<file path="src/rtl/lsu_ctrl_pkg.sv">
// Shared types and helpers for the load-store unit front end.
// Provides funct3 size codes, FSM states and the natural-alignment check.
// Imported by mem_align and lsu_ctrl.
package lsu_ctrl_pkg;

    typedef enum logic [2:0] {
        MEM_B  = 3'b000,
        MEM_H  = 3'b001,
        MEM_W  = 3'b010,
        MEM_BU = 3'b100,
        MEM_HU = 3'b101
    } mem_size_e;

    typedef enum logic [1:0] {
        IDLE = 2'd0,
        REQ  = 2'd1,
        RESP = 2'd2
    } lsu_ctrl_state_e;

    // Illegal funct3 codes behave as word accesses, so anything that is not
    // a byte or halfword code must be word aligned.
    function automatic logic is_misaligned(input logic [2:0] funct3,
                                           input logic [1:0] offset);
        logic mis;
        case (funct3)
            MEM_B, MEM_BU: mis = 1'b0;
            MEM_H, MEM_HU: mis = offset[0];
            default:       mis = (offset != 2'b00);
        endcase
        return mis;
    endfunction

endpackage

</file>
<file path="src/rtl/mem_align.sv">
// Byte-lane steering: store lane replication + byte enables, load extract + sign/zero extension.
// Latency: purely combinational, zero cycles.
// Backpressure: none; ports: funct3/offset/st_data/ld_raw in, byte_en/st_lane_data/ld_data out.
module mem_align
    import lsu_ctrl_pkg::*;
(
    input  logic [2:0]  funct3,
    input  logic [1:0]  offset,
    input  logic [31:0] st_data,
    input  logic [31:0] ld_raw,
    output logic [3:0]  byte_en,
    output logic [31:0] st_lane_data,
    output logic [31:0] ld_data
);

    logic [31:0] byte_shift;
    logic [31:0] half_shift;
    logic [7:0]  ld_byte;
    logic [15:0] ld_half;

    // Halfword lanes only look at offset[1] and words ignore the offset, so a
    // misaligned access lands on its naturally aligned unit automatically.
    assign byte_shift = ld_raw >> {offset, 3'b000};
    assign half_shift = ld_raw >> {offset[1], 4'b0000};
    assign ld_byte    = byte_shift[7:0];
    assign ld_half    = half_shift[15:0];

    always_comb begin
        byte_en      = 4'b1111;
        st_lane_data = st_data;
        ld_data      = ld_raw;
        case (funct3)
            MEM_B: begin
                byte_en      = 4'b0001 << offset;
                st_lane_data = {4{st_data[7:0]}};
                ld_data      = {{24{ld_byte[7]}}, ld_byte};
            end
            MEM_BU: begin
                byte_en      = 4'b0001 << offset;
                st_lane_data = {4{st_data[7:0]}};
                ld_data      = {24'h0, ld_byte};
            end
            MEM_H: begin
                byte_en      = 4'b0011 << {offset[1], 1'b0};
                st_lane_data = {2{st_data[15:0]}};
                ld_data      = {{16{ld_half[15]}}, ld_half};
            end
            MEM_HU: begin
                byte_en      = 4'b0011 << {offset[1], 1'b0};
                st_lane_data = {2{st_data[15:0]}};
                ld_data      = {16'h0, ld_half};
            end
            default: begin
                byte_en      = 4'b1111;
                st_lane_data = st_data;
                ld_data      = ld_raw;
            end
        endcase
    end

endmodule

</file>
<file path="src/rtl/lsu_ctrl.sv">
// LSU front end: accepts one RV32 memory op, strobes the LSU until valid, returns the extended result.
// Latency: accept -> REQ next cycle -> RESP one cycle after lsu_valid_i (>= 3 cycles/op, no overlap).
// Backpressure: req_ready_o only in IDLE; RESP holds until rsp_ready_i; watchdog aborts stuck REQ.
// Optional: define MISALIGN_TRAP_EN to trap misaligned H/W accesses instead of aligning them down.
module lsu_ctrl
    import lsu_ctrl_pkg::*;
#(
    parameter int unsigned TIMEOUT_CYCLES = 64,
    parameter int unsigned CNT_W          = 8
) (
    input  logic        clk,
    input  logic        rstn_i,
    input  logic        req_valid_i,
    output logic        req_ready_o,
    input  logic        req_we_i,
    input  logic [2:0]  req_funct3_i,
    input  logic [31:0] req_addr_i,
    input  logic [31:0] req_data_i,
    output logic        rsp_valid_o,
    input  logic        rsp_ready_i,
    output logic [31:0] rsp_data_o,
    output logic        rsp_err_o,
    output logic        rsp_misaligned_o,
    output logic        lsu_read_o,
    output logic        lsu_write_o,
    output logic [3:0]  lsu_we_o,
    output logic [31:0] lsu_addr_o,
    output logic [31:0] lsu_data_o,
    input  logic [31:0] lsu_data_i,
    input  logic        lsu_valid_i
);

    localparam logic [CNT_W-1:0] TO_LAST =
        (TIMEOUT_CYCLES == 0) ? '0 : CNT_W'(TIMEOUT_CYCLES - 1);

    lsu_ctrl_state_e state_q, state_d;

    logic             we_q;
    logic [2:0]       funct3_q;
    logic [31:0]      addr_q;
    logic [31:0]      sdata_q;
    logic [CNT_W-1:0] cnt_q;
    logic [31:0]      rsp_data_q;
    logic             rsp_err_q;
    logic             rsp_mis_q;

    logic [3:0]       byte_en;
    logic [31:0]      st_lane_data;
    logic [31:0]      ld_data;
    logic             mis_trap;
    logic             timeout_hit;

`ifdef MISALIGN_TRAP_EN
    assign mis_trap = is_misaligned(req_funct3_i, req_addr_i[1:0]);
`else
    assign mis_trap = 1'b0;
`endif

    // Valid has priority: timeout only matters when no valid arrives this cycle.
    assign timeout_hit = (TIMEOUT_CYCLES != 0) && (cnt_q == TO_LAST);

    mem_align u_align (
        .funct3       (funct3_q),
        .offset       (addr_q[1:0]),
        .st_data      (sdata_q),
        .ld_raw       (lsu_data_i),
        .byte_en      (byte_en),
        .st_lane_data (st_lane_data),
        .ld_data      (ld_data)
    );

    always_ff @(posedge clk or negedge rstn_i) begin
        if (!rstn_i) begin
            state_q <= IDLE;
        end else begin
            state_q <= state_d;
        end
    end

    always_comb begin
        state_d          = state_q;
        req_ready_o      = 1'b0;
        rsp_valid_o      = 1'b0;
        lsu_read_o       = 1'b0;
        lsu_write_o      = 1'b0;
        lsu_we_o         = 4'b0000;
        lsu_addr_o       = 32'h0;
        lsu_data_o       = 32'h0;
        rsp_data_o       = rsp_data_q;
        rsp_err_o        = rsp_err_q;
        rsp_misaligned_o = rsp_mis_q;
        case (state_q)
            IDLE: begin
                req_ready_o = 1'b1;
                if (req_valid_i) begin
                    state_d = mis_trap ? RESP : REQ;
                end
            end
            REQ: begin
                lsu_read_o  = !we_q;
                lsu_write_o = we_q;
                lsu_addr_o  = {addr_q[31:2], 2'b00};
                if (we_q) begin
                    lsu_we_o   = byte_en;
                    lsu_data_o = st_lane_data;
                end
                if (lsu_valid_i || timeout_hit) begin
                    state_d = RESP;
                end
            end
            RESP: begin
                rsp_valid_o = 1'b1;
                if (rsp_ready_i) begin
                    state_d = IDLE;
                end
            end
            default: state_d = IDLE;
        endcase
    end

    always_ff @(posedge clk or negedge rstn_i) begin
        if (!rstn_i) begin
            we_q       <= 1'b0;
            funct3_q   <= 3'b000;
            addr_q     <= 32'h0;
            sdata_q    <= 32'h0;
            cnt_q      <= '0;
            rsp_data_q <= 32'h0;
            rsp_err_q  <= 1'b0;
            rsp_mis_q  <= 1'b0;
        end else begin
            case (state_q)
                IDLE: begin
                    if (req_valid_i) begin
                        we_q       <= req_we_i;
                        funct3_q   <= req_funct3_i;
                        addr_q     <= req_addr_i;
                        sdata_q    <= req_data_i;
                        cnt_q      <= '0;
                        rsp_data_q <= 32'h0;
                        rsp_err_q  <= 1'b0;
                        rsp_mis_q  <= mis_trap;
                    end
                end
                REQ: begin
                    cnt_q <= cnt_q + 1'b1;
                    if (lsu_valid_i) begin
                        rsp_data_q <= we_q ? 32'h0 : ld_data;
                    end else if (timeout_hit) begin
                        rsp_err_q  <= 1'b1;
                        rsp_data_q <= 32'h0;
                    end
                end
                RESP: begin
                    if (rsp_ready_i) begin
                        rsp_data_q <= 32'h0;
                        rsp_err_q  <= 1'b0;
                        rsp_mis_q  <= 1'b0;
                    end
                end
                default: ;
            endcase
        end
    end

endmodule

</file>
<file path="config.mk">
export PLATFORM = ihp-sg13g2
export DESIGN_NAME = lsu_ctrl
export DESIGN_NICKNAME = d
export VERILOG_FILES = /design/src/rtl/lsu_ctrl_pkg.sv /design/src/rtl/mem_align.sv /design/src/rtl/lsu_ctrl.sv
export SDC_FILE = /design/constraint.sdc
export NUM_CORES = 1
export LEC_CHECK = 0
export BUFFER_PORTS_ARGS = -buffer_cell sg13g2_buf_1
export CAP_MARGIN = 20
export CORE_MARGIN = 20
export CORE_UTILIZATION = 45
export CTS_CLUSTER_SIZE = 6
export DETAILED_ROUTE_END_ITERATION = 12
export PLACE_DENSITY = 0.72
export SKIP_CTS_REPAIR_TIMING = 1
export SYNTH_ARGS = -nofsm -noshare
export SYNTH_HDL_FRONTEND = slang
export SYNTH_SLANG_ARGS = --single-unit
</file>
<file path="constraint.sdc">
create_clock -name clk -period 1.46 [get_ports clk]
set_clock_uncertainty 0.15 [all_clocks]
set_input_delay 0.073 -clock clk [delete_from_list [all_inputs] [get_ports clk]]
set_output_delay 0.073 -clock clk [all_outputs]
set_load 0.1 [all_outputs]
</file>
<file path="ihp-sg13g2_excerpts/config.mk">
# From ihp-sg13g2/config.mk (excerpt)
# The design's config.mk overrides what is set with ?=.
export DONT_USE_CELLS += \
sg13g2_lgcp_1 \
sg13g2_sighold \
sg13g2_slgcp_1 \
sg13g2_dfrbp_2
export IO_PLACER_V ?= Metal2
export IO_PLACER_H ?= Metal3
export MIN_ROUTING_LAYER    ?= Metal2
export MAX_ROUTING_LAYER    ?= Metal5
</file>
<file path="ihp-sg13g2_excerpts/tech.lef">
# From ihp-sg13g2/lef/sg13g2_tech.lef (excerpt)
LAYER Metal2
  TYPE ROUTING ;
  DIRECTION VERTICAL ;
  PITCH 0.48 ;
  WIDTH 0.20 ;
END Metal2
LAYER Metal3
  TYPE ROUTING ;
  DIRECTION HORIZONTAL ;
  PITCH 0.42 ;
  WIDTH 0.20 ;
END Metal3
LAYER Metal4
  TYPE ROUTING ;
  DIRECTION VERTICAL ;
  PITCH 0.48 ;
  WIDTH 0.20 ;
END Metal4
LAYER Metal5
  TYPE ROUTING ;
  DIRECTION HORIZONTAL ;
  PITCH 0.42 ;
  WIDTH 0.20 ;
END Metal5
# From ihp-sg13g2/lef/sg13g2_stdcell.lef (excerpt)
SITE CoreSite
  CLASS CORE ;
  SIZE 0.48 BY 3.78 ;
END CoreSite
</file>
<file path="ihp-sg13g2_excerpts/setRC.tcl">
# From ihp-sg13g2/setRC.tcl (excerpt)
# kohm/um and pF/um, for estimates until the routed wires are extracted.
set_layer_rc -layer Metal2 -resistance 2.53519E-03 -capacitance 1.69121E-04
set_layer_rc -layer Metal3 -resistance 1.54329E-03 -capacitance 1.82832E-04
set_layer_rc -layer Metal4 -resistance 6.31424E-04 -capacitance 1.66454E-04
set_layer_rc -layer Metal5 -resistance 6.84051E-04 -capacitance 8.57431E-05
set_wire_rc -signal -resistance 2.07259E-03 -capacitance 1.73072E-04
set_wire_rc -clock -resistance 2.48603E-03 -capacitance 1.44812E-04
</file>
<file path="ihp-sg13g2_excerpts/cells.lib">
/* Parts of the Liberty data used for synthesis and timing (excerpt, values as in the source).
   Cells: for some kinds of gate, the type with the most total area after synthesis of run 1. It
   also covers part of the worst setup path after layout of run 1. Delay tables are given for some
   arcs of that path, cut to the rows and columns near its slews and loads. Further tables are
   examples, with their first few index points only. Other cells, attributes and tables are omitted.
   */
/* ihp-sg13g2/lib/sg13g2_stdcell_typ_1p20V_25C.lib */
library (sg13g2_stdcell_typ_1p20V_25C) {
  delay_model : table_lookup;
  capacitive_load_unit (1,pf);
  leakage_power_unit : "1pW";
  time_unit : "1ns";
  voltage_unit : "1V";
  input_threshold_pct_fall : 50;
  input_threshold_pct_rise : 50;
  nom_temperature : 25;
  nom_voltage : 1.2;
  output_threshold_pct_fall : 50;
  output_threshold_pct_rise : 50;
  slew_lower_threshold_pct_fall : 20;
  slew_lower_threshold_pct_rise : 20;
  slew_upper_threshold_pct_fall : 80;
  slew_upper_threshold_pct_rise : 80;
  operating_conditions (sg13g2_stdcell_typ_1p20V_25C) {
    process : 1;
    temperature : 25;
    voltage : 1.2;
  }
  lu_table_template (TIMING_DELAY_7x7ds1) {
    variable_1 : input_net_transition;
    variable_2 : total_output_net_capacitance;
  }
  power_lut_template (passive_POWER_7x1ds1) {
    variable_1 : input_transition_time;
  }
  cell (sg13g2_and2_1) {
    area : 9.072;
    cell_leakage_power : 137.61;
    pin (X) {
      direction : "output";
      function : "(A*B)";
      timing () {
        related_pin : "B";
        timing_sense : positive_unate;
        timing_type : combinational;
        cell_rise (TIMING_DELAY_7x7ds1) {
          index_1 ("0.0186, 0.0966");
          index_2 ("0.001, 0.0234");
          values ( \
            "0.0708644, 0.139707", \
            "0.101782, 0.171414" \
          );
        }
      }
    }
    pin (A) {
      direction : "input";
      capacitance : 0.00254256;
      rise_capacitance : 0.00254437;
      fall_capacitance : 0.00254074;
    }
    pin (B) {
      direction : "input";
      capacitance : 0.00253612;
      rise_capacitance : 0.0025895;
      fall_capacitance : 0.00248274;
    }
  }
  cell (sg13g2_buf_2) {
    area : 9.072;
    pin (X) {
      direction : "output";
      function : "A";
      timing () {
        related_pin : "A";
        timing_sense : positive_unate;
        timing_type : combinational;
        cell_rise (TIMING_DELAY_7x7ds1) {
          index_1 ("0.0186, 0.0966");
          index_2 ("0.001, 0.0468, 0.078");
          values ( \
            "0.0560683, 0.126202, 0.169967", \
            "0.0935084, 0.164723, 0.20844" \
          );
        }
      }
    }
    pin (A) {
      direction : "input";
      capacitance : 0.00261926;
      rise_capacitance : 0.002663;
      fall_capacitance : 0.00257552;
    }
  }
  cell (sg13g2_buf_8) {
    area : 23.5872;
    pin (X) {
      direction : "output";
      function : "A";
      timing () {
        related_pin : "A";
        timing_sense : positive_unate;
        timing_type : combinational;
        cell_rise (TIMING_DELAY_7x7ds1) {
          index_1 ("0.0186, 0.0966, 0.174, 0.3294");
          index_2 ("0.001, 0.1872, 0.312");
          values ( \
            "0.0558704, 0.128711, 0.172578", \
            "0.0936785, 0.167695, 0.211413", \
            "0.118276, 0.194256, 0.23788", \
            "0.153844, 0.234287, 0.277558" \
          );
        }
      }
    }
    pin (A) {
      direction : "input";
      capacitance : 0.00856578;
      rise_capacitance : 0.00870885;
      fall_capacitance : 0.00842272;
    }
  }
  cell (sg13g2_dfrbpq_1) {
    area : 48.9888;
    cell_leakage_power : 510.516;
    pin (Q) {
      direction : "output";
      function : "IQ";
    }
    pin (CLK) {
      direction : "input";
      capacitance : 0.00276968;
      rise_capacitance : 0.00296935;
      fall_capacitance : 0.00253673;
      internal_power () {
        rise_power (passive_POWER_7x1ds1) {
          index_1 ("0.0186, 0.0966, 0.174");
          values ( \
            "0.0110468, 0.0106605, 0.0106869" \
          );
        }
      }
    }
    pin (D) {
      direction : "input";
      capacitance : 0.00141962;
      rise_capacitance : 0.00140953;
      fall_capacitance : 0.00142972;
    }
    pin (RESET_B) {
      direction : "input";
      capacitance : 0.00508666;
      rise_capacitance : 0.00509659;
      fall_capacitance : 0.00507838;
    }
    ff (IQ,IQN) {
      clear : "RESET_B'";
      clocked_on : "CLK";
      next_state : "D";
    }
  }
  cell (sg13g2_dfrbpq_2) {
    area : 50.8032;
    pin (Q) {
      direction : "output";
      function : "IQ";
      timing () {
        related_pin : "CLK";
        timing_sense : non_unate;
        timing_type : rising_edge;
        cell_rise (TIMING_DELAY_7x7ds1) {
          index_1 ("0.0186, 0.0966");
          index_2 ("0.001, 0.0468, 0.078");
          values ( \
            "0.167479, 0.239245, 0.282804", \
            "0.205028, 0.276785, 0.320311" \
          );
        }
      }
    }
    pin (CLK) {
      direction : "input";
      capacitance : 0.00277906;
      rise_capacitance : 0.00297907;
      fall_capacitance : 0.00254571;
    }
    pin (D) {
      direction : "input";
      capacitance : 0.00142328;
      rise_capacitance : 0.00141333;
      fall_capacitance : 0.00143324;
    }
    pin (RESET_B) {
      direction : "input";
      capacitance : 0.00513072;
      rise_capacitance : 0.00514108;
      fall_capacitance : 0.00512209;
    }
    ff (IQ,IQN) {
      clear : "RESET_B'";
      clocked_on : "CLK";
      next_state : "D";
    }
  }
  cell (sg13g2_mux2_1) {
    area : 18.144;
    cell_leakage_power : 246.339;
    pin (X) {
      direction : "output";
      function : "(!S*A0)+(S*A1)";
    }
    pin (A0) {
      direction : "input";
      capacitance : 0.00278055;
      rise_capacitance : 0.00282301;
      fall_capacitance : 0.00273808;
    }
    pin (A1) {
      direction : "input";
      capacitance : 0.00288461;
      rise_capacitance : 0.0029269;
      fall_capacitance : 0.00284232;
    }
    pin (S) {
      direction : "input";
      capacitance : 0.00505031;
      rise_capacitance : 0.00509659;
      fall_capacitance : 0.00500403;
    }
  }
  cell (sg13g2_nand2_1) {
    area : 7.2576;
    cell_leakage_power : 81.2456;
    pin (Y) {
      direction : "output";
      function : "!(A*B)";
    }
    pin (A) {
      direction : "input";
      capacitance : 0.00288593;
      rise_capacitance : 0.00292764;
      fall_capacitance : 0.00284422;
    }
    pin (B) {
      direction : "input";
      capacitance : 0.00297812;
      rise_capacitance : 0.00309603;
      fall_capacitance : 0.0028602;
    }
  }
  cell (sg13g2_nor2b_2) {
    area : 12.7008;
    pin (Y) {
      direction : "output";
      function : "!(A+!B_N)";
      timing () {
        related_pin : "B_N";
        timing_sense : positive_unate;
        timing_type : combinational;
        cell_rise (TIMING_DELAY_7x7ds1) {
          index_1 ("0.0186, 0.0966, 0.174");
          index_2 ("0.001, 0.0468");
          values ( \
            "0.0785573, 0.213982", \
            "0.116584, 0.252127", \
            "0.14183, 0.278166" \
          );
        }
      }
    }
    pin (A) {
      direction : "input";
      capacitance : 0.00567165;
      rise_capacitance : 0.00582798;
      fall_capacitance : 0.00551533;
    }
    pin (B_N) {
      direction : "input";
      capacitance : 0.00268047;
      rise_capacitance : 0.00272502;
      fall_capacitance : 0.00263592;
    }
  }
}
</file>
The excerpt's cells in the synthesized netlist of run 1

Cells by type:

| cell type                     | count | area (um^2) |
|---|---|---|
| dfrbpq_1                      | 111   | 5,437.8 |
| mux2_1                        | 89    | 1,614.8 |
| and2_1                        | 67    | 607.8 |
| nand2_1                       | 55    | 399.2 |
| buf_2                         | 20    | 181.4 |
| buf_8                         | 3     | 70.8 |
| types not in the excerpt (24) | 238   | 2,385.8 |
| all cells                     | 583   | 10,697.6 |

Slew, load and delay along the final worst setup path of run 1

Extracted parasitics: loads include the wires, and delays are computed at the effective capacitance, not at the whole load.

Kind: reg2out
Clock arrival at the launching flip-flop: 0.2911 ns

Arcs:

| cell type | timing arc | transitions  | wire delay to the input (ns) | input transition (ns) | fanout | load (pF) | arc delay (ns) | output arrival (ns) |
|---|---|---|---|---|---|---|---|---|
| dfrbpq_2  | CLK -> Q   | rise -> rise | 0.0000                       | 0.0292                | 5      | 0.0211    | 0.2040         | 0.4951 |
| nor2b_2   | B_N -> Y   | rise -> rise | 0.0003                       | 0.0549                | 4      | 0.0255    | 0.1686         | 0.6640 |
| buf_8     | A -> X     | rise -> rise | 0.0003                       | 0.1250                | 5      | 0.0313    | 0.1146         | 0.7790 |
| buf_2     | A -> X     | rise -> rise | 0.0010                       | 0.0329                | 4      | 0.0236    | 0.0975         | 0.8775 |
| buf_2     | A -> X     | rise -> rise | 0.0002                       | 0.0579                | 6      | 0.0252    | 0.1121         | 0.9898 |
| and2_1    | B -> X     | rise -> rise | 0.0003                       | 0.0616                | 1      | 0.0132    | 0.1254         | 1.1155 |
| buf_8     | A -> X     | rise -> rise | 0.0002                       | 0.0651                | 1      | 0.1073    | 0.1189         | 1.2346 |

Arrival: 1.2370 ns
Required time: 1.2370 ns
Slack: 0.0000 ns

==> results.md, run 1 <==
* Status: finished, violations left
* Failing checks: fanout limit
* Yosys top cell area share at 50.8%
* Dpl cell area at 0.0135 sq mm
* Int Power at 0.0112 W
* Crit path max-delay family: buffers and inverters
* Largest net degree at the start of global routing at 17
* Metal3 wire len at 12.4 mm
* Hold crit path type: in -> reg
* Drc violations at 0
* Metal2 Routed Length at 17.0 mm
* Area contributors post-synth: dfrbpq_1 51%, mux2_1 15%, and2_1 5.7%
* Critical Path RT at 1.24 ns
* Share of cells above drive strength 1 at 18.5%
* Die Wd at 194 um
* Synth area leader: dfrbpq_1
* MaxCap Viol Count at 0
* Worst Path Arrival at 1.24 ns
* Iteration count of the initial detailed-routing pass at 5
* PnR Total Power at 0.0187 W
* Die area at 0.0377 sq mm
* Max-slew violations at 0
* Fmax at 685 MHz
* Primary FF master, synth: dfrbpq_1
* Gate count after technology mapping at 583
* Cell Count, Final, Fillers Out at 949
* Fin Setup TNS at 0 ns
* H-tree depth at 4
* Total number of vias at 5761
* Logic pwr share at 51.2%
* Sw Share at 40.0%
* Port buffer count at 207
* Post-route ant nets at 0
* Avg Cell Area, Syn at 18.3 sq um
* Yosys reg bits at 111
* Total gr overflow at 0
* Slowest stage delay, CP at 0.20 ns
* Cell area after synthesis at 0.0107 sq mm
* Crit path max fanout at 6
* Power per cell area at 1150 mW/mm^2
* Nets at 1055
* Gp weighted congestion at 0.608
* Max-fanout violation count at 1
* Slew Limit Headroom at 82.3%
* Synth unique cells at 30
* Depth of the worst hold-timing path at 5
* Root Driver: buf_8
* All-Layer GR Usage at 9.72%
* Routed wire per std cell at 32.4 um
* Metal4 wire len at 1.37 mm
* Worst Tran Pin Value at 0.444 ns
* R2R depth at 6
* # setup viols final at 0
* Die Ht at 194 um
* Startpoint types: register
* DP HPWL at 22.8 mm
* Drt total wl at 30.7 mm
* Syn. warnings at 1
* Maximum clock path buffer count at 2
* RSZ-0062 raised after global routing: yes
* Final period util at 100%
* Maximum vdd drop at 0.0163 V
* Vias per Instance at 6.07
* Sequential area share after synthesis at 50.8%
* CTS tree: built
* Filler instances at 975
* P_sw at 0.00749 W
* Reg power frac at 35.4%
* Critical path class: reg -> out
* # placed instances at 830
* Area growth syn-to-layout at 51.4%
* Clk pwr share at 13.4%
* FP Rows at 40
* # Taps at 0
* Final non-filler cell area at 0.0162 sq mm
* Crit path time final at 1.46 ns
* CP Depth at 6
* Clock Latency Late Sink at 0.30 ns
* Critical path cell sequence: nor2b_2 > buf_8 > buf_2 > buf_2 > and2_1 > buf_8
* Antenna Cells at 0
* Vias in the first global route at 5434
* First-pass GRT wire length at 40.6 mm
* Initial Util at 46.1%
* Buf/Inv on CP at 4
* Leak pwr at 622 nW
* Initial antenna violation count at 0
* Core box area at 0.0232 sq mm
* Final number of hold-violating endpoints at 0
* Sink Count at 111
* Crit-path slowest cell: dfrbpq_2
* CTS buffer count at 17
* First-iteration detailed-routing DRC count at 438
* Worst-path clk slew at 0.03 ns
* Setup crit end kind: output port
* Ports at 211
cells in the final DEF (no fill, tap or decap), types with 2 or more instances in the layout:
master,n
buf_1,199
dfrbpq_1,108
dlygate4sd3_1,95
mux2_1,89
buf_8,74
and2_1,55
nand2_1,53
nand3_1,44
buf_2,24
a21oi_1,20
buf_16,18
o21ai_1,17
a21oi_2,16
a221oi_1,16
nor2_2,12
nor2b_1,12
and2_2,12
inv_1,11
a21o_1,11
nor2_1,9
buf_4,9
and3_1,8
nand2b_1,4
a22oi_1,4
or2_1,4
nand2_2,3
nand4_1,3
tielo,3
dfrbpq_2,3
mux4_1,2
nand3b_1,2
nor3_1,2
synthesized netlist by cell type, types with 4 or more instances:
master / n
mux2_1: 89
nand2_1: 55
a22oi_1: 4
nor2_1: 19
and3_1: 8
nand2b_1: 4
buf_4: 15
a21oi_1: 36
a221oi_1: 16
buf_1: 18
and2_1: 67
nand3_1: 44
buf_2: 20
or2_1: 5
dfrbpq_1: 111
nor2b_1: 13
a21o_1: 11
o21ai_1: 17
inv_1: 12
final timing paths:
check / startpoint / endpoint / slack [ns]
setup reg to reg: state_q[1] / rsp_data_o[14] / 0.07
min in group asynchronous: rstn_i / cnt_q[6] / 0.32
hold reg to reg: rsp_data_o[4] / rsp_data_o[4] / 0.14
hold / removal: lsu_data_i[7] / rsp_data_o[7] / 0.03
setup / recovery: state_q[0] / lsu_addr_o[30] / 0.000005
max in group asynchronous: rstn_i / addr_q[7] / 0.43
registers in the layout, indices dropped and copies added, names as in the netlist:
register and cells:
cnt_q 8, we_q 1, state_q 2, rsp_data_o 32
funct3_q 3, rsp_err_o 1, addr_q 32, sdata_q 32
power by group through the flow:
| stage | Sequential (W) | Combinational, W | Clock, W |
|---|---|---|---|
| 3_5_place_dp | 0.00663 | 0.00887 | 0 |
| 3_3_place_gp | 0.00659 | 0.00875 | 0 |
| 5_1_grt | 0.00674 | 0.0100 | 0.00264 |
| 4_1_cts | 0.00660 | 0.00889 | 0.00254 |
| 2_1_floorplan | 0.00746 | 0.00532 | 0 |
| 6_report | 0.00663 | 0.00957 | 0.00251 |
worst register-to-register path, stage by stage (launching register included):
cell,delay [ns]
dfrbpq_2,0.24
mux2_1,0.19
a22oi_1,0.10
buf_2,0.17
and2_1,0.12
buf_1,0.15
a21o_1,0.15
cell type report:
class                           count  area [sq um]  share of cell area [%]
Multi-Input combinational cell    403          4740                    29.3
Timing Repair Buffer              402          5160                    31.8
Sequential cell                   111          5440                    33.6
Clock inverter                      1          5.44                  0.0336
Inverter                           12          72.6                   0.448
Tie cell                            3          21.8                   0.134
Clock buffer                       17           749                    4.63
logic make-up after synthesis:
logic type / share of synthesized area (%)
other: 0.0678
AO/OA/AOI/OAI: 8.38
AND/OR/NAND/NOR: 18.7
flip-flops: 50.8
multiplexers: 15.8
buffers and inverters: 6.22
through the flow:
step / hold slack, ns / setup slack [ns] / util (%)
floorplan: 0.0200 / -0.0928 / -
global placement: 0.113 / 0.115 / 58.1
detailed placement: 0.115 / 0.0628 / 58.1
CTS: -0.208 / -0.201 / 61.4
global route: 0.0299 / -0.0695 / 69.7
finish: 0.0266 / 0.00000533 / 69.7
metal layers:
layer   share of wire, %  global-route usage (%)
Metal2                55                    24.9
Metal3                40                    14.9
Metal4               4.4                   0.203
Metal5             0.052                       0
Note: power is estimated with default switching activity, not from simulation.
==> inputs of run 2 (changes only) <==
CELL_PAD_IN_SITES_DETAIL_PLACEMENT = 1   (was default)
CELL_PAD_IN_SITES_GLOBAL_PLACEMENT = 1   (was default)
CORE_UTILIZATION = 41   (was 45)
PLACE_DENSITY = default   (was 0.72)
PLACE_DENSITY_LB_ADDON = 0.1   (was default)
SETUP_SLACK_MARGIN = 0.2   (was default)
SLEW_MARGIN = 30   (was default)
==> run 2 against run 1 <==
  * The run still ends with fanout limit unresolved
  * Global-route usage decreased by 0.56 points
  * Wire length increased by 8.3%
  * Die area rose by 7.7%
  * Critical path depth unchanged
  * Sequential share of layout area is 2.0 points lower
  * Worst setup slack gained 0.030 ns
==> results.md, run 2 (synthesis results as in run 1) <==
* Crit path max fanout at 7 (+1)
* CTS tree: built
* Area growth syn-to-layout at 61.3%
* Antenna Cells at 0 (unchanged)
* Failing checks: fanout limit
* Initial Util at 41.8% (-4.3 points)
* Clock Latency Late Sink at 0.30 ns (about the same)
* Power per cell area at 1150 mW/mm^2 (-0.47%)
* Commonest non-fill, non-tap cell in the layout: buf_1
* Vias in the first global route at 5679 (+4.5%)
* Drc violations at 0 (unchanged)
* Total number of vias at 5793 (+0.56%)
* Die Wd at 202 um (+3.8%)
* H-tree depth at 4 (unchanged)
* Layout Utilization at 67.4% (-2.3 points)
* Max-fanout violation count at 1 (unchanged)
* Nets at 1077 (+2.1%)
* Crit path max-delay family: buffers and inverters
* Status: finished, violations left
* Gp weighted congestion at 0.577 (-5.2%)
* Setup WS post-layout at 0.0300 ns (+0.0300 ns)
* RSZ-0062 raised after global routing: yes
* Drt total wl at 33.3 mm (+8.3%)
* Die Ht at 202 um (+3.8%)
* Sink Count at 111 (unchanged)
* Port buffer count at 207 (unchanged)
* Root Driver: buf_8
* Post-route ant nets at 0 (unchanged)
* Fmax at 699 MHz (+2.1%)
* Reg2Reg Setup Slack at 0.04 ns (-0.03 ns)
* Critical path class: reg -> out
* MaxCap Viol Count at 0 (unchanged)
* Worst-path clk slew at 0.03 ns (about the same)
* Final number of hold-violating endpoints at 0 (unchanged)
* Maximum vdd drop at 0.0114 V (-30%)
* FP Rows at 42 (+5.0%)
* Leak pwr at 624 nW (+0.32%)
* First-pass GRT wire length at 41.3 mm (+1.5%)
* Routed wire per std cell at 34.3 um (+5.9%)
* Critical Path RT at 1.24 ns (about the same)
* Vias per Instance at 5.97 (-1.7%)
* Share of cells above drive strength 1 at 21.8% (+3.3 points)
* Buf/Inv on CP at 3 (-1)
* Worst Path Arrival at 1.21 ns (-0.03 ns)
* CTS buffer count at 17 (unchanged)
* # Taps at 0 (unchanged)
* Ports at 211 (unchanged)
* Slowest stage delay, CP at 0.18 ns (-0.02 ns)
* Setup crit end kind: output port
* DP HPWL at 23.8 mm (+4.2%)
* All-Layer GR Usage at 9.16% (-0.56 points)
* CP dominant cell by count: buf_8
* Max-slew violations at 0 (unchanged)
* Total gr overflow at 0 (unchanged)
* PnR Total Power at 0.0198 W (+6.1%)
* Crit-path slowest cell: dfrbpq_1
* Setup WS pre-CTS at 0.0238 ns (-0.0390 ns)
* # setup viols final at 0 (unchanged)
* Maximum clock path buffer count at 2 (unchanged)
* Die area at 0.0406 sq mm (+7.7%)
* Hold Slack at 0.0284 ns (+0.00184 ns)
* First-iteration detailed-routing DRC count at 327 (-25%)
* Commonest cells after routing, fill and taps aside: 199 x buf_1, 104 x dfrbpq_1, 94 x dlygate4sd3_1, 89 x mux2_1, 69 x buf_8
* Final period util at 97.9% (-2.1 points)
* Largest net degree at the start of global routing at 17 (unchanged)
* Iteration count of the initial detailed-routing pass at 5 (unchanged)
* Core box area at 0.0256 sq mm (+10%)
* Hold crit path type: in -> reg
* Worst Tran Pin Value at 0.455 ns (+0.0106 ns)
* Startpoint types: register
* Slew Limit Headroom at 81.9% (-0.42 points)
* Crit path time final at 1.43 ns (-0.0300 ns)
* Critical path cell sequence: nor2b_2 > nand2_2 > buf_8 > buf_16 > a21oi_2 > buf_8
* Initial antenna violation count at 0 (unchanged)
## run 2: cell type report
cell class / instances / area, sq um
repair buffers: 424 / 6180
clock buffers: 17 / 749
inverters: 12 / 70.8
tie cells: 3 / 21.8
fillers: 1467 / 8340
clock inverters: 1 / 5.44
flip-flops and latches: 111 / 5450
multi-input cells: 403 / 4790
## run 2: metal layers
layer	vias up	part of all wire, %	wire length [um]	global-route usage, %
Metal2	2793	56	18600	22.8
Metal3	126	41	13800	14.7
Metal5	-	0.0060	2	0
Metal1	2872	-	-	-
Metal4	2	2.6	882	0
## run 2: path summary, 6_finish.rpt
| path | from | to | depth (start not counted) |
|---|---|---|---|
| min reg2reg | rsp_data_o[5] | rsp_data_o[5] | 2 |
| max in group asynchronous | rstn_i | addr_q[30] | 3 |
| max reg2reg | state_q[1] | rsp_data_o[31] | 9 |
| min in group asynchronous | rstn_i | rsp_data_o[14] | 2 |
| max | state_q[0] | lsu_data_o[12] | 6 |
| min | lsu_data_i[13] | rsp_data_o[13] | 5 |
## run 2: report_power, final
part	internal (W)	switching, W
registers	0.00598	0.000624
clock network	0.00164	0.000865
logic	0.00448	0.00625
total	0.0121	0.00774
## run 2: metrics by stage
stage	std cells	setup TNS, ns	area [sq um]
final	971	0	17300
after global routing	971	-0.401	17300
after CTS	843	-13.31	14400
after detailed placement	825	0	13700
after global placement	825	0	13700
after floorplan	585	-0.0831	11000
## run 2: worst reg2reg max path: stages, from the launching register on
cell and delay, ns:
dfrbpq_2 0.21, buf_8 0.09, mux2_1 0.18, a22oi_1 0.13
buf_2 0.16, buf_1 0.09, buf_1 0.07, buf_1 0.08
nand3_1 0.09, nand3_1 0.05
==> inputs of run 3 (changes only) <==
--- a/constraint.sdc
+++ b/constraint.sdc
@@ -4,2 +4,2 @@
 set_output_delay 0.073 -clock clk [all_outputs]
-set_load 0.1 [all_outputs]
+set_load 0.02 [all_outputs]
==> run 3 against run 2 <==
  * The flow still finishes with violations (fanout limit)
  * Sequential power about the same
  * Combinational power is 37% lower
  * Sequential share of layout area grew 1.9 points
  * Critical path depth unchanged
  * Register-to-register slack improved by 0.02 ns
  * Wire length fell by 3.6%
  * Utilization fell by 3.8 points
  * Critical endpoint is now lsu_data_o[13]
  * Largest cell class is now flip-flops and latches
  * Largest power group unchanged
==> results.md, run 3 (synthesis results as in run 1) <==
* Status: finished, violations left
* Failing checks: fanout limit
* Critical Path RT at 1.24 ns (about the same)
* Clk pwr share at 15.7% (+3.1 points)
* Power per cell area at 974 mW/mm^2 (-15%)
* Logic pwr share at 42.6% (-12 points)
* Worst Tran Pin Value at 0.342 ns (-0.113 ns)
* RSZ-0062 raised after global routing: yes
* Fin Setup TNS at 0 ns (unchanged)
* PnR Total Power at 0.0159 W (-20%)
* Worst hold endpoint: rsp_data_o[7]
* Worst Path Arrival at 1.21 ns (about the same)
* CTS tree: built
* Fmax at 699 MHz (about the same)
* Worst Hold Launch: lsu_data_i[7]
* First-iteration detailed-routing DRC count at 359 (+9.8%)
* Vias in the first global route at 5629 (-0.88%)
* Final period util at 98.0% (about the same)
* Initial antenna violation count at 0 (unchanged)
* Gp weighted congestion at 0.569 (-1.3%)
* Reg2Reg Setup Slack at 0.06 ns (+0.02 ns)
* Setup WS pre-CTS at 0.0383 ns (+0.0145 ns)
* Initial Util at 41.8% (unchanged)
* Cell Count, Final, Fillers Out at 973 (+0.21%)
* Crit path max fanout at 8 (+1)
* Die area at 0.0406 sq mm (unchanged)
* Port buffer count at 207 (unchanged)
* P_sw at 0.00460 W (-41%)
* CTS buffer count at 17 (unchanged)
* FP Rows at 42 (unchanged)
* Commonest cells after routing, fill and taps aside: 199 x buf_1, 103 x dfrbpq_1, 94 x dlygate4sd3_1, 89 x mux2_1, 60 x buf_2
* Vias per Instance at 5.90 (-1.1%)
* Maximum clock path buffer count at 2 (unchanged)
* Leak pwr at 648 nW (+3.8%)
* First-pass GRT wire length at 41.1 mm (-0.28%)
* Commonest non-fill, non-tap cell in the layout: buf_1
* Root Driver: buf_8
* R2R depth at 9 (unchanged)
* Routed wire per std cell at 33.0 um (-3.8%)
* All-Layer GR Usage at 9.16% (about the same)
* Core box area at 0.0256 sq mm (unchanged)
* Ports at 211 (unchanged)
* # setup viols final at 0 (unchanged)
* Worst-path clk slew at 0.03 ns (about the same)
* Startpoint types: register
* Die Ht at 202 um (unchanged)
* Max-slew violations at 0 (unchanged)
* Sink Count at 111 (unchanged)
* Hold crit path type: in -> reg
* MaxCap Viol Count at 0 (unchanged)
* Depth of the worst hold-timing path at 5 (unchanged)
* Total gr overflow at 0 (unchanged)
* Iteration count of the initial detailed-routing pass at 4 (-1)
* Clock Latency Late Sink at 0.30 ns (about the same)
* Final number of hold-violating endpoints at 0 (unchanged)
* Layout Utilization at 63.6% (-3.8 points)
* Slew Limit Headroom at 86.4% (+4.5 points)
* Drt total wl at 32.1 mm (-3.6%)
* Share of cells above drive strength 1 at 20.6% (-1.3 points)
* DP HPWL at 23.4 mm (-1.4%)
* Reg power frac at 41.6% (+8.3 points)
* Post-route ant nets at 0 (unchanged)
* Nets at 1079 (+0.19%)
* # placed instances at 828 (+0.36%)
* Drc violations at 0 (unchanged)
* Die Wd at 202 um (unchanged)
* Max-fanout violation count at 1 (unchanged)
* Area growth syn-to-layout at 52.3%
* # Taps at 0 (unchanged)
* Total number of vias at 5743 (-0.86%)
* Largest net degree at the start of global routing at 17 (unchanged)
* H-tree depth at 4 (unchanged)
* Maximum vdd drop at 0.00861 V (-25%)
* R2r startpoint: state_q[0]
* Int Power at 0.0113 W (-6.9%)
* Crit path time final at 1.43 ns (+0.000331 ns)
* Setup WS post-layout at 0.0297 ns (-0.000331 ns)
* Sw Share at 29.0% (-10 points)
* Antenna Cells at 0 (unchanged)
* Setup crit end kind: output port
* Worst flop-to-flop path endpoint: rsp_data_o[22]
* Critical path class: reg -> out
-- run 3: per-stage QoR --
stage | area [sq um] | hold WS [ns]
2_1_floorplan | 10700 | 0.0200
3_3_place_gp | 12400 | 0.113
3_5_place_dp | 12400 | 0.117
4_1_cts | 13200 | -0.213
5_1_grt | 16300 | 0.0203
6_report | 16300 | 0.0210
-- run 3: power by group through the flow --
| stage | registers, W | logic (W) | clock network [W] |
|---|---|---|---|
| finish | 0.00661 | 0.00676 | 0.00249 |
| global route | 0.00673 | 0.00724 | 0.00263 |
| CTS | 0.00660 | 0.00489 | 0.00254 |
| detailed placement | 0.00662 | 0.00487 | 0 |
| global placement | 0.00660 | 0.00474 | 0 |
| floorplan | 0.00653 | 0.00336 | 0 |
-- run 3: how the worst max path moves through the flow --
stage / start / end / depth (start not counted)
floorplan: cnt_q[0] / rsp_data_o[7] / 8
global placement: funct3_q[1] / rsp_data_o[29] / 5
detailed placement: state_q[0] / rsp_data_o[10] / 7
CTS: state_q[0] / lsu_addr_o[15] / 6
global route: funct3_q[1] / lsu_data_o[13] / 6
finish: funct3_q[1] / lsu_data_o[13] / 6
-- run 3: layout make-up --
cell class                      instances  area (sq um)
Tie cell                                3          21.8
Sequential cell                       111          5450
Multi-Input combinational cell        403          4720
Clock inverter                          1          5.44
Clock buffer                           17           749
Inverter                               12          72.6
Timing Repair Buffer                  426          5270
Fill cell                            1549          9320
-- run 3: metal layers --
layer / up-vias / share of wire [%] / global-route usage [%] / routed length (um)
Metal5: - / 0 / 0 / 0
Metal4: 0 / 2.4 / 0 / 758
Metal3: 111 / 41 / 14.8 / 13300
Metal2: 2747 / 56 / 22.7 / 18000
Metal1: 2885 / - / - / -
-- run 3: worst max-delay path, cell delays in order, from the launching register on --
cell and delay [ns]:
dfrbpq_2 0.22, buf_4 0.13, or2_2 0.15, buf_1 0.11
nand2_1 0.10, a21oi_2 0.10, buf_8 0.09
